==> src/rtl/mpmc12_pkg.sv <==
// ============================================================================
// mpmc12_pkg : shared types and default constants for the mpmc12 address generator
// Rev 1.0 - initial release
// ============================================================================
`default_nettype none

package mpmc12_pkg;

  typedef enum logic [1:0] {
    AG_IDLE = 2'd0,
    AG_RUN  = 2'd1,
    AG_DONE = 2'd2
  } mpmc12_agen_state_t;

  localparam int          MPMC12_BEAT_BYTES = 32;
  localparam logic [31:0] MPMC12_ADDR_RST   = 32'h3FFF_FFFF;

endpackage

`default_nettype wire

==> src/rtl/mpmc12_addr_incr.sv <==
// ============================================================================
// mpmc12_addr_incr : next-beat address, linear or wrapping in an aligned window
// Optional macro: MPMC_ADDR_WRAP_EN (wrap arithmetic present only when defined)
// Rev 1.0 - initial release
// ============================================================================
`default_nettype none

module mpmc12_addr_incr
  import mpmc12_pkg::*;
#(
  parameter int AW         = 32,
  parameter int BEAT_BYTES = MPMC12_BEAT_BYTES,
  parameter int WRAP_BYTES = 256
) (
  input  logic [AW-1:0] i_addr,
  input  logic          i_wrap_en,
  output logic [AW-1:0] o_addr_next
);

  logic [AW-1:0] w_addr_lin;

  assign w_addr_lin = i_addr + AW'(BEAT_BYTES);

`ifdef MPMC_ADDR_WRAP_EN
  // Bits above the window come from the current address, so carries out of the window are dropped.
  localparam logic [AW-1:0] C_WIN_MASK = AW'(WRAP_BYTES - 1);

  assign o_addr_next = i_wrap_en ? ((i_addr & ~C_WIN_MASK) | (w_addr_lin & C_WIN_MASK))
                                 : w_addr_lin;
`else
  localparam int unused_wrap_bytes = WRAP_BYTES;
  logic          w_unused_wrap_en;

  assign w_unused_wrap_en = i_wrap_en;
  assign o_addr_next      = w_addr_lin;
`endif

endmodule

`default_nettype wire

==> src/rtl/mpmc12_addr_gen.sv <==
// ============================================================================
// mpmc12_addr_gen : burst address generator with run/done FSM, strip count and abort
// Optional macro: MPMC_ADDR_WRAP_EN (critical-word-first wrap within WRAP_BYTES)
// Rev 1.0 - initial release
// ============================================================================
`default_nettype none

module mpmc12_addr_gen
  import mpmc12_pkg::*;
#(
  parameter int          AW         = 32,
  parameter int          SW         = 6,
  parameter int          BEAT_BYTES = MPMC12_BEAT_BYTES,
  parameter logic [31:0] ADDR_RST   = MPMC12_ADDR_RST,
  parameter int          WRAP_BYTES = 256
) (
  input  logic          clk,
  input  logic          rst,
  input  logic          i_start,
  input  logic          i_abort,
  input  logic [SW-1:0] i_num_strips,
  input  logic [AW-1:0] i_addr_base,
  input  logic          i_rdy,
  output logic [AW-1:0] o_addr,
  output logic [SW-1:0] o_strip_cnt,
  output logic          o_last,
  output logic          o_busy,
  output logic          o_done
);

  localparam logic [AW-1:0] C_BEAT_MASK = AW'(BEAT_BYTES - 1);

  mpmc12_agen_state_t r_state;
  mpmc12_agen_state_t w_state_nxt;
  logic [AW-1:0]      r_addr;
  logic [SW-1:0]      r_cnt;
  logic [SW-1:0]      r_num;
  logic [AW-1:0]      w_addr_nxt;
  logic               w_wrap_en;
  logic               w_busy;
  logic               w_last;

`ifdef MPMC_ADDR_WRAP_EN
  assign w_wrap_en = 1'b1;
`else
  assign w_wrap_en = 1'b0;
`endif

  mpmc12_addr_incr #(
    .AW         (AW),
    .BEAT_BYTES (BEAT_BYTES),
    .WRAP_BYTES (WRAP_BYTES)
  ) u_incr (
    .i_addr      (r_addr),
    .i_wrap_en   (w_wrap_en),
    .o_addr_next (w_addr_nxt)
  );

  assign w_busy = (r_state == AG_RUN);
  assign w_last = w_busy && (r_cnt == r_num);

  always_ff @(posedge clk) begin
    if (rst) begin
      r_state <= AG_IDLE;
    end else begin
      r_state <= w_state_nxt;
    end
  end

  always_comb begin
    w_state_nxt = r_state;
    case (r_state)
      AG_IDLE: if (i_start)          w_state_nxt = AG_RUN;
      AG_RUN:  if (i_rdy && w_last)  w_state_nxt = AG_DONE;
      AG_DONE:                       w_state_nxt = AG_IDLE;
      default:                       w_state_nxt = AG_IDLE;
    endcase
    if (i_abort) begin
      w_state_nxt = AG_IDLE;
    end
  end

  // Abort freezes the datapath; on the final beat addr/count stay at their last values.
  always_ff @(posedge clk) begin
    if (rst) begin
      r_addr <= AW'(ADDR_RST);
      r_cnt  <= '0;
      r_num  <= '0;
    end else if (!i_abort) begin
      if (r_state == AG_IDLE && i_start) begin
        r_addr <= i_addr_base & ~C_BEAT_MASK;
        r_cnt  <= '0;
        r_num  <= i_num_strips;
      end else if (w_busy && i_rdy && !w_last) begin
        r_addr <= w_addr_nxt;
        r_cnt  <= r_cnt + SW'(1);
      end
    end
  end

  assign o_addr      = r_addr;
  assign o_strip_cnt = r_cnt;
  assign o_last      = w_last;
  assign o_busy      = w_busy;
  assign o_done      = (r_state == AG_DONE);

endmodule

`default_nettype wire

==> config.mk <==
export PLATFORM = asap7
export DESIGN_NAME = mpmc12_addr_gen
export DESIGN_NICKNAME = d
export VERILOG_FILES = /design/src/rtl/mpmc12_pkg.sv /design/src/rtl/mpmc12_addr_incr.sv /design/src/rtl/mpmc12_addr_gen.sv
export SDC_FILE = /design/constraint.sdc
export NUM_CORES = 1
export LEC_CHECK = 0
export ABC_AREA = 0
export BUFFER_PORTS_ARGS = -buffer_cell BUFx3_ASAP7_75t_R
export CAP_MARGIN = 20
export CORE_MARGIN = 1
export CORE_UTILIZATION = 40
export CORNER = BC
export CTS_CLUSTER_SIZE = 10
export DETAILED_ROUTE_END_ITERATION = 7
export PLACE_DENSITY_LB_ADDON = 0.3
export SYNTH_ARGS = -nofsm -noshare
export SYNTH_HDL_FRONTEND = slang
export SYNTH_SLANG_ARGS = --single-unit
==> constraint.sdc <==
# times in ps, capacitances in fF
create_clock -name clk -period 280 [get_ports clk]
set_input_delay 56 -clock clk [delete_from_list [all_inputs] [get_ports clk]]
set_output_delay 56 -clock clk [all_outputs]
set_load 5 [all_outputs]
Yosys cells after proc, flatten, opt, wreduce, memory -nomap -nowiden:

Cells that the tools add are included.

* $add $sub $neg: 2
* multipliers: 0
* div/mod/pow operators: 0
* magnitude comparators: 0
* eq/ne operators: 5
* shift operators: 0
* multiplexer cells: 7
* bitwise gates (word level): 1
* reduce and logical (&&, ||, !) cells: 12

Operators by type and width (count)
* $mux 32: 2
* $add 32x6->32 const B: 1
* $mux 6: 2
* $add 6x1->6 const B: 1
* $eq 6x6->1: 1
* $reduce_and 2->1: 3
* $logic_and 1x1->1: 5
* $mux 2: 2
* $pmux 2 s2: 1
* $eq 2x1->1 const B: 1
* $eq 2x2->1 const B: 1
* $logic_not 2->1: 1
* $ne 2x1->1 const B: 1
* $ne 2x2->1 const B: 1
* $reduce_bool 2->1: 1
* $reduce_or 2->1: 1
* $logic_not 1->1: 1
* $not 1->1: 1

* register bits after elaboration: 46
* bits in latches: 0
* bits in writable memories: 0
* memory bits (read-only): 0
* output and inout bits: 41
* memories: 0

Logic depth before layout (Yosys ltp):

Gate-level depths: netlist of run 1.

* depth in word-level cells: 6
* depth in mapped cells: 8
* depth with buffers taken out: 6

Modules after synthesis:

A second synthesis of run 1 with hierarchy kept.

* cell total of the unflattened synthesis: 371
* area, all modules: 46.292 um2

Modules (own cells, without submodules)
* mpmc12_addr_gen: instances 1, cells an instance 296, area each 36.742 um2
* mpmc12_addr_incr: instances 1, cells an instance 75, area each 9.550 um2

Worst setup path after synthesis of run 1:

OpenSTA, ideal clock, no wires.

* kind: register to register
* start: reg r_addr[5], in the netlist o_addr[5]
* end: reg r_addr[30], in the netlist o_addr[30]
* library setup time: 10.1 ps
* arrival: 216.6 ps
* path slack: 53.3 ps
* stages on the path, launching flop included: 8
* path buffers: 1
* period minus slack after synthesis: 226.7 ps
* path through: DFFHQNx1 -> OR4x2 -> OR3x2 -> OR2x2 -> BUFx6f -> OR3x1 -> AO32x1 -> OA211x2

* word-level cells in the longest chain between the ends: 3

RTL lines
* start: declaration: RTL line mpmc12_addr_gen.sv:35 `logic [AW-1:0] r_addr;`
* start signal: assignment: RTL line mpmc12_addr_gen.sv:86 `r_addr <= AW'(ADDR_RST);`
* start signal: assignment: RTL line mpmc12_addr_gen.sv:91 `r_addr <= i_addr_base & ~C_BEAT_MASK;`
* start signal: assignment: RTL line mpmc12_addr_gen.sv:95 `r_addr <= w_addr_nxt;`
* $add 32x6->32: RTL line mpmc12_addr_incr.sv:22 `assign w_addr_lin = i_addr + AW'(BEAT_BYTES);`
* $mux 32: RTL line mpmc12_addr_gen.sv:94 `end else if (w_busy && i_rdy && !w_last) begin`
* $mux 32: RTL line mpmc12_addr_gen.sv:90 `if (r_state == AG_IDLE && i_start) begin`

No other way between the ends. The select of a mux whose other input is x is not followed.
A chain may end at the register's enable or synchronous reset.

Final worst setup path of run 1:

* start: reg r_cnt[2], in the netlist o_strip_cnt[2]
* end: out o_last

* word-level cells in the longest chain between the ends: 2

RTL lines
* start: declaration: RTL line mpmc12_addr_gen.sv:36 `logic [SW-1:0] r_cnt;`
* start signal: assignment: RTL line mpmc12_addr_gen.sv:96 `r_cnt <= r_cnt + SW'(1);`
* $eq 6x6->1: RTL line mpmc12_addr_gen.sv:60 `assign w_last = w_busy && (r_cnt == r_num);`
* $logic_and 1x1->1: RTL line mpmc12_addr_gen.sv:60
* end: declaration: RTL line mpmc12_addr_gen.sv:26 `output logic o_last,`

No other way between the ends.

==> impl_metrics.csv, run 1 <==
group,metric,value,unit
synthesis,yosysSeqAreaShare,34.2,%
worst_setup_path,rrSetupSlack,46,ps
worst_setup_path,critPathLaunchType,"flip-flop",
pwr,switching_share,33.3,%
global_routing,grt-ovfl-total,0,
timing,min_period,251,ps
clock_network,hold_buffers,0,
timing,max_freq,3.98,GHz
drt,drcViolationCount,0,
synthesis,ys_ff_latch,42,
place,dpl_worst_slack,43.8,ps
clock_network,htreeDepth,2,
floorplanning,rows,34,
finish,final_nets,410,
floorplanning,fp.dieW,11.5,um
drt,wl_per_cell,1.85,um
pwr,p_total,0.000561,W
synthesis,synth_area,35.8,um^2
worst_setup_path,arrival,195,ps
pwr,power_frac_comb,33.0,%
clock_network,cts_tree,"done",
run,cap_violations,0,
clock_network,path_clk_slew,31,ps
timing,hold_violations,0,
global_routing,grt_max_degree,31,
timing,setup-tns-final,0,ps
clock_network,numClockSinks,42,
status,status,"finished clean",
global_routing,grtUsageTotal,7.56,%
place,dp_hpwl,591,um
synthesis,syn_nets,338,
finish,layout-drive-gt1-share,39.4,%
synthesis,synth_cell_types,30,
worst_setup_path,required,224,ps
drt,ant_nets,0,
synthesis,ys_warn_count,1,
place,place.gp.congestion,0.536,
hold_path,holdCritPathClass,"in -> reg",
clock_network,insertion_delay,41,ps
floorplanning,die-area,131,um^2
timing,worst_pin_slew,62.3,ps
worst_setup_path,end_kind,"output port",
timing,period_share,89.6,%
timing,worst_hold_slack,23.2,ps
worst_setup_path,path_max_fanout,5,
floorplanning,initial_core_util,41.5,%
clock_network,root_buffer,"BUFx2",
timing,setup_viol,0,
floorplanning,fp.coreArea,86.3,um^2
clock_network,cts_made_buffers,5,
timing,skew,4.17,ps
global_routing,grt_pass1_vias,2864,
place,place_inst,428,
pwr,p_leak,28.9,nW
drt,initialDrtViolationCount,83,
finish,diodes,0,
drt,wirelength,805,um
place,io_buffers,78,
clock_network,clk_path_buf_depth,2,
pwr,irDropWorstVdd,3.26,mV
finish,fin_cells,436,
timing,rsz0062_at_grt,"no",
finish,area_growth,23.5,%
floorplanning,die_h,11.5,um
synthesis,syn_inst,295,
clock_network,postCtsSetupBuffers,0,
worst_setup_path,path_class,"reg -> out",
timing,slew_viol_final,0,
timing,setup_ws,29.1,ps
pwr,intPower,0.000375,W
floorplanning,io_pins,84,
pwr,p_per_area,12700,nW/um^2
pwr,pwr-share-clk,20.8,%
drt,drt-pass1-iter-count,4,
drt,vias,2895,
drt,via_per_inst,6.64,
global_routing,grt_first_pass_wirelength,1.31,mm
clock_network,cts_resized,0,
pwr,p_sw,0.000187,W
synthesis,syn_avg_cell_area,0.121,um^2
timing,relSlewSlack,80.5,%
pwr,p_seq_share,46.2,%
-- synth_stat cells (all sizes together) --
| cell type | number | area (um^2) |
|---|---|---|
| INV | 44 | 1.92 |
| AO21 | 42 | 3.69 |
| DFFHQN | 42 | 12.2 |
| OR3 | 24 | 2.29 |
| AO221 | 18 | 2.62 |
| BUF | 18 | 1.46 |
| NOR2 | 14 | 1.22 |
| XNOR2 | 12 | 1.92 |
| AND3 | 10 | 0.875 |
| NAND2 | 10 | 0.875 |
| OR2 | 10 | 0.933 |
| OA211 | 9 | 1.05 |
| AND2 | 8 | 0.700 |
| OR4 | 7 | 0.758 |
| OA21 | 5 | 0.510 |
| OAI21 | 5 | 0.583 |
| AOI21 | 4 | 0.467 |
| OR5 | 4 | 0.467 |
| AND4 | 3 | 0.306 |
| AOI211 | 2 | 0.350 |
| AND5 | 1 | 0.117 |
| AO32 | 1 | 0.117 |
| AOI221 | 1 | 0.204 |
| OA22 | 1 | 0.146 |
-- critical path, cell delays in order, from the launching register on --
cell and delay, ps:
DFFHQNx1 55, XNOR2x2 25, AND5x1 34, AND2x2 21
BUFx3 17
-- worst paths after layout --
check | from | to | cells after the start
worst max-delay path | o_strip_cnt[2] | o_last | 4
worst min-delay path | i_rdy | r_state[1] | 2
worst max register to register | o_addr[5] | o_addr[30] | 6
worst min register to register | o_addr[31] | o_addr[31] | 1
-- flip-flops by register name, summed over array words and instances, names as in the netlist --
name	flops
o_addr	28
o_strip_cnt	6
r_num	6
r_state	2
-- per-layer routing --
| metal | routed length [um] | global-route usage [%] | vias up |
|---|---|---|---|
| M1 | - | - | 1175 |
| M2 | 322 | 16.2 | 1528 |
| M3 | 374 | 14.7 | 143 |
| M4 | 67 | 3.25 | 49 |
| M5 | 41 | 2.83 | 0 |
| M6 | 0 | 0 | 0 |
| M7 | 0 | 0 | - |
-- stage by stage --
stage	util (%)	cell area, um^2
3_5_place_dp	50.6	43.6
6_report	51.3	44.3
3_3_place_gp	50.6	43.6
5_1_grt	51.3	44.3
2_1_floorplan	-	35.8
4_1_cts	51.3	44.3
-- power groups by stage --
stage | registers (W) | clock network (W) | logic (W)
floorplan | 0.000266 | 0 | 0.000141
global placement | 0.000268 | 0 | 0.000184
detailed placement | 0.000268 | 0 | 0.000186
CTS | 0.000259 | 0.000120 | 0.000186
global route | 0.000261 | 0.000126 | 0.000193
finish | 0.000259 | 0.000117 | 0.000185
-- cells by family (layout without fill, tap and decap cells) --
kind of cell	Yosys count	in the layout	share of synthesized area (%)
DFF	42	42	34.2
buffers and inverters	62	135	9.44
AOI/OAI and AO/OA	88	88	27.2
xor gates and xnor gates	12	12	5.37
and+or+nand+nor	91	91	23.8
-- cell type report --
| type | count | area [um^2] |
|---|---|---|
| clock buffer | 6 | 0.481 |
| tap | 68 | 1.98 |
| timing repair buffer | 83 | 7.26 |
| sequential | 42 | 12.2 |
| fill | 484 | 42.0 |
| clock inverter | 2 | 0.146 |
| inverter | 44 | 1.92 |
| multi-input combinational | 191 | 20.2 |
-- layout by cell type, fill, tap and decap left out, types with 2 or more instances in the layout --
cell type / instances
BUFx3: 83
INVx1: 44
DFFHQNx1: 42
AO21x1: 41
OR3x1: 19
AO221x1: 18
NOR2x1: 14
XNOR2x2: 12
AND3x1: 10
NAND2x1: 10
OA211x2: 9
AND2x2: 8
OR2x2: 8
OAI21x1: 5
OA21x2: 5
BUFx2: 5
OR4x1: 4
AOI21x1: 4
OR5x1: 4
OR3x4: 4
OR4x2: 3
AND4x1: 3
OR2x4: 2
AOI211x1: 2
INVx3: 2
No activity file was read; power rests on OpenSTA's default activity.
==> inputs of run 2 (changes only) <==
--- a/config.mk
+++ b/config.mk
@@ -5,7 +5,7 @@
 export SDC_FILE = /design/constraint.sdc
 export NUM_CORES = 1
 export LEC_CHECK = 0
-export ABC_AREA = 0
+export ABC_AREA = 1
 export BUFFER_PORTS_ARGS = -buffer_cell BUFx3_ASAP7_75t_R
 export CAP_MARGIN = 20
 export CORE_MARGIN = 1
==> run 2 against run 1 <==
- maximum frequency fell by 2.7%
- critical path type unchanged
- final cell count rose by 31%
- worst hold slack improved by 2.7 ps
- non-clock buffer count rose by 1
- largest power group is now combinational logic
- sequential power rose by 2%
- synthesized area rose by 38%
- total power rose by 21%
- clock power rose by 8%
- sequential share of layout area fell by 6.6 points
- combinational power rose by 55%
- critical path depth rose by 3
- largest cell class unchanged
==> impl_metrics.csv, run 2 <==
group,metric,value,unit
floorplanning,fp.coreArea,120,um^2
timing,setup_viol,0,
pwr,p_seq_share,39.1,%
hold_path,hold_path_depth,2,
worst_setup_path,path_max_fanout,5,
run,cap_violations,0,
pwr,switching_share,39.0,%
timing,relSlewSlack,53.8,%
timing,rsz0062_at_grt,"no",
global_routing,grt_first_pass_wirelength,1.65,mm
pwr,p_leak,38.9,nW
timing,slew_viol_final,0,
pwr,intPower,0.000413,W
place,place_inst,566,
synthesis,yosys.area.top_type,"DFFHQNx1",
synthesis,synth_cell_types,29,
finish,final_common_cell,"NAND2x1",
drt,wl_per_cell,1.76,um
worst_setup_path,ff2ff_path_depth,9,
pwr,p_per_area,11600,nW/um^2
synthesis,synthTopCellsByCount,"NAND2x1 (95), NOR2x1 (49), INVx1 (44), AOI21x1 (42), DFFHQNx1 (42)",
synthesis,synth_flop_cell,"DFFHQNx1",
synthesis,ys_warn_count,1,
synthesis,synth_top_area_share,24.7,%
worst_setup_path,required,224,ps
drt,initialDrtViolationCount,73,
place,place.gp.congestion,0.528,
synthesis,synth_most_common_cell,"NAND2x1",
timing,hold_violations,0,
synthesis,syn_inst,421,
synthesis,yosysSeqAreaShare,24.7,%
drt,wirelength,1.01,mm
finish,largest_reg_flops,28,
synthesis,syn_nets,464,
clock_network,cts_tree,"done",
pwr,p_sw,0.000264,W
worst_setup_path,startpoint,"o_strip_cnt[0]",
clock_network,cts_made_buffers,5,
timing,max_freq,3.88,GHz
finish,area_growth,17.6,%
hold_path,min_from,"i_num_strips[2]",
timing,skew,2.28,ps
global_routing,grt-ovfl-total,0,
place,dp_hpwl,783,um
finish,diodes,0,
worst_setup_path,arrival,202,ps
global_routing,grt_max_degree,32,
clock_network,path_clk_slew,18,ps
clock_network,postCtsSetupBuffers,0,
synthesis,syn_avg_cell_area,0.118,um^2
hold_path,holdCritPathClass,"in -> reg",
worst_setup_path,critPathLaunchType,"flip-flop",
worst_setup_path,end_kind,"output port",
status,status,"finished clean",
finish,layout-drive-gt1-share,30.8,%
clock_network,htreeDepth,2,
worst_setup_path,worstReg2RegStart,"o_strip_cnt[3]",
timing,worst_pin_slew,148,ps
floorplanning,initial_core_util,41.4,%
clock_network,clk_path_buf_depth,2,
pwr,p_total,0.000677,W
timing,period_share,92.1,%
place,io_buffers,78,
clock_network,cts_resized,0,
finish,utilization,48.7,%
worst_setup_path,path_class,"reg -> out",
floorplanning,io_pins,84,
floorplanning,fp.dieW,13.1,um
synthesis,synth-async-reset-ratio,0,%
finish,final_nets,536,
synthesis,synth_area,49.5,um^2
synthesis,synth_area_leaders,"DFFHQNx1 (25%), NAND2x1 (17%), AOI21x1 (9.9%), NAND3x1 (9.1%), NOR2x1 (8.7%)",
clock_network,numClockSinks,42,
drt,drt-pass1-iter-count,4,
drt,drcViolationCount,0,
timing,setup-tns-final,0,ps
drt,via_per_inst,6.19,
clock_network,hold_buffers,0,
finish,fin_cells,573,
global_routing,grtUsageTotal,7.21,%
finish,final_cell_mix,"NAND2x1 (95), BUFx3 (82), NOR2x1 (49)",
pwr,power_frac_comb,42.3,%
drt,vias,3549,
floorplanning,die_h,13.1,um
global_routing,grt_pass1_vias,3554,
pwr,irDropWorstVdd,3.69,mV
pwr,pwr-share-clk,18.6,%
floorplanning,die-area,172,um^2
floorplanning,rows,40,
synthesis,ys_ff_latch,42,
timing,min_period,258,ps
clock_network,insertion_delay,42,ps
drt,ant_nets,0,
clock_network,root_buffer,"BUFx4",
==> run 2: cell types whose count changed in the layout (fill, tap and decap cells not counted), sizes merged, moves of 18 or more <==
cell and change:
NAND2 +89, NOR2 +39, AOI21 +38, AO21 -34, NAND3 +28, OR3 -24, AO221 -18
==> run 2: worst paths after layout <==
kind / to / slack [ps]
max reg2reg: o_addr[6] / 58
min: r_num[2] / 26
min reg2reg: o_addr[31] / 52
max: o_last / 22
==> run 2: cell families (layout without fill, tap and decap cells) <==
group / Yosys count / after routing / synth area share (%)
AOI/OAI and AO/OA: 93 / 93 / 20.9
xor gates and xnor gates: 14 / 14 / 4.57
buffers and inverters: 71 / 143 / 8.42
DFF: 42 / 42 / 24.7
and+or+nand+nor: 201 / 201 / 41.3
==> run 2: cell type report <==
cell class / count / area [um^2]
fill: 694 / 61.3
multi-input combinational: 308 / 33.1
sequential: 42 / 12.2
timing repair buffer: 84 / 7.46
inverter: 52 / 2.45
tap: 80 / 2.33
clock buffer: 7 / 0.656
==> run 2: metal layers <==
| metal | up-vias | wire, um | part of all wire (%) | track usage (%) |
|---|---|---|---|---|
| M1 | 1471 | - | - | - |
| M2 | 1863 | 416 | 41 | 16.8 |
| M3 | 168 | 474 | 47 | 14.0 |
| M4 | 47 | 80 | 7.9 | 2.31 |
| M5 | 0 | 38 | 3.8 | 2.03 |
| M6 | 0 | 0 | 0 | 0 |
| M7 | - | 0 | 0 | 0 |
==> run 2: power groups by stage <==
| stage | Clock [W] | Combinational (W) | Sequential, W |
|---|---|---|---|
| after floorplan | 0 | 0.000234 | 0.000271 |
| after global placement | 0 | 0.000285 | 0.000273 |
| after detailed placement | 0 | 0.000287 | 0.000273 |
| after CTS | 0.000128 | 0.000288 | 0.000265 |
| after global routing | 0.000133 | 0.000298 | 0.000266 |
| final | 0.000126 | 0.000286 | 0.000265 |
==> run 2: critical path, cell delays in order (launching register included) <==
cell	delay, ps
DFFHQNx1	52
INVx3	17
NAND2x1	11
NAND2x1	11
NOR3x1	17
NAND2x1	17
INVx1	13
BUFx3	19
==> run 2: stage by stage <==
stage	area [um^2]	setup slack, ps	hold slack [ps]
final	58.2	22.1	25.9
after global routing	58.2	15.9	24.7
after CTS	58.2	24.4	25.9
after detailed placement	57.6	56.0	51.7
after global placement	57.6	56.8	50.7
after floorplan	49.5	81.9	49.5
==> inputs of run 3 (changes only) <==
--- a/config.mk
+++ b/config.mk
@@ -5,9 +5,10 @@
 export SDC_FILE = /design/constraint.sdc
 export NUM_CORES = 1
 export LEC_CHECK = 0
-export ABC_AREA = 1
+export ABC_AREA = 0
 export BUFFER_PORTS_ARGS = -buffer_cell BUFx3_ASAP7_75t_R
 export CAP_MARGIN = 20
+export CORE_ASPECT_RATIO = 0.7
 export CORE_MARGIN = 1
 export CORE_UTILIZATION = 40
 export CORNER = BC
==> run 3 against run 2 <==
- via count decreased by 16%
- total power decreased by 11%
- clock-buffer cell count increased by 1
- utilization increased by 1.4 points
- worst hold slack got worse by 2.4 ps
- largest power group is now sequential cells
==> impl_metrics.csv, run 3 (synthesized netlist as in run 1, its figures left out) <==
group,metric,value,unit
pwr,pwr-share-clk,26.0,%
pwr,switching_share,30.5,%
timing,skew,3.02,ps
clock_network,cts_made_buffers,5,
place,dp_hpwl,607,um
worst_setup_path,crit_chain,"XNOR2x2 -> AND5x1 -> AND2x2 -> BUFx3",
hold_path,hold_path_depth,2,
worst_setup_path,critPathLaunchType,"flip-flop",
clock_network,htreeDepth,2,
finish,design_area,44.3,um^2
finish,final_nets,410,
worst_setup_path,startpoint,"o_strip_cnt[2]",
drt,drcViolationCount,0,
drt,vias,2988,
finish,diodes,0,
global_routing,grt_max_degree,31,
worst_setup_path,worstReg2RegStart,"o_addr[5]",
global_routing,grt_pass1_vias,2907,
floorplanning,io_pins,84,
place,io_buffers,78,
pwr,p_sw,0.000183,W
place,post_dp_cell_area,43.3,um^2
status,status,"finished clean",
pwr,irDropWorstVdd,5.75,mV
drt,dr_wl_m4,79,um
clock_network,numClockSinks,42,
drt,wl_m3,346,um
worst_setup_path,path_max_fanout,5,
clock_network,path_clk_slew,19,ps
timing,max_freq,3.99,GHz
drt,via_per_inst,7.01,
drt,wl_per_cell,1.91,um
clock_network,clk_path_buf_depth,2,
global_routing,grtUsageTotal,7.58,%
clock_network,postCtsSetupBuffers,0,
run,cap_violations,0,
clock_network,insertion_delay,43,ps
worst_setup_path,end_kind,"output port",
drt,ant_nets,0,
pwr,power_frac_comb,30.9,%
floorplanning,fp.dieW,13.3,um
drt,initialDrtViolationCount,38,
timing,rsz0062_at_grt,"no",
worst_setup_path,ff2ff_path_depth,6,
floorplanning,rows,29,
worst_setup_path,arrival,195,ps
clock_network,hold_buffers,0,
hold_path,min_from,"i_rdy",
timing,relSlewSlack,80.0,%
finish,final_common_cell,"BUFx3",
finish,area_growth,23.5,%
drt,top_layer,"M5",
place,place.gp.congestion,0.547,
pwr,p_seq_share,43.2,%
floorplanning,initial_core_util,40.6,%
worst_setup_path,rrSetupSlack,47,ps
timing,hold_violations,0,
clock_network,cts_tree,"done",
hold_path,hold_end,"r_state[1]",
clock_network,cts_resized,0,
floorplanning,die-area,132,um^2
floorplanning,die_h,9.92,um
drt,wirelength,815,um
hold_path,holdCritPathClass,"in -> reg",
global_routing,grt_first_pass_wirelength,1.31,mm
drt,drt-pass1-iter-count,4,
pwr,intPower,0.000418,W
pwr,p_leak,29.2,nW
drt,wl_m2,351,um
worst_setup_path,reg2reg_to,"o_addr[30]",
timing,min_period,251,ps
global_routing,grt-ovfl-total,0,
worst_setup_path,cp_slowest_cell,"DFFHQNx1",
worst_setup_path,critPathMaxStageDelay,53,ps
timing,period_share,89.6,%
finish,final_cell_mix,"BUFx3 (83), INVx1 (44), DFFHQNx1 (42)",
finish,layout-drive-gt1-share,39.4,%
pwr,p_per_area,13600,nW/um^2
timing,setup_viol,0,
clock_network,root_buffer,"BUFx4",
timing,setup-tns-final,0,ps
finish,largest_reg_flops,28,
timing,worst_pin_slew,64.1,ps
floorplanning,fp.coreArea,88.4,um^2
worst_setup_path,path_class,"reg -> out",
timing,slew_viol_final,0,
worst_setup_path,required,224,ps
## run 3: changes by cell type in the layout (fill, tap and decap cells not counted), moves of 7 or more
cell	delta
NAND2x1	-85
AOI21x1	-38
OA21x2	-15
XNOR2x2	+10
NOR2x1	-35
AO221x1	+18
OR2x2	+7
AO21x1	+33
NAND3x1	-28
OAI21x1	-13
OR3x1	+19
XOR2x2	-11
## run 3: through the flow
step	hold slack (ps)	total power (W)	utilization [%]	cells	setup WS [ps]
2_1_floorplan	42.6	0.000407	-	295	53.3
3_3_place_gp	44.6	0.000452	49.0	418	45.7
3_5_place_dp	44.9	0.000453	49.0	418	43.2
4_1_cts	22.8	0.000603	50.1	426	28.7
5_1_grt	22.3	0.000617	50.1	426	23.1
6_report	23.5	0.000601	50.1	426	29.2
## run 3: worst max path at each step
stage,endpoint,slack (ps)
after floorplan,o_addr[30],53
after global placement,o_addr[30],46
after detailed placement,o_addr[30],43
after CTS,o_last,29
after global routing,o_last,23
final,o_last,29
## run 3: worst max-delay path: cells and delay by family, from the launching register on
family / cells / cell delay, ps
buffers and inverters: 1 / 18
xor gates and xnor gates: 1 / 26
and+or+nand+nor: 2 / 56
DFF: 1 / 53
## run 3: layout make-up
class	count	area, um^2
repair buffers	83	7.26
well taps	58	1.69
flip-flops and latches	42	12.2
inverters	44	1.92
clock buffers	8	0.933
multi-input cells	191	20.2
fillers	493	44.1
## run 3: routing by layer
metal,up-vias,track usage [%]
M3,180,13.7
M1,1175,-
M5,0,2.42
M2,1578,18.5
M6,0,0
M4,55,2.55
M7,-,0
## run 3: power by group through the flow
stage          combinational [W]  clock (W)  sequential (W)
4_1_cts                 0.000186   0.000157        0.000260
3_5_place_dp            0.000186          0        0.000268
3_3_place_gp            0.000184          0        0.000268
2_1_floorplan           0.000141          0        0.000266
5_1_grt                 0.000193   0.000164        0.000260
6_report                0.000185   0.000156        0.000259
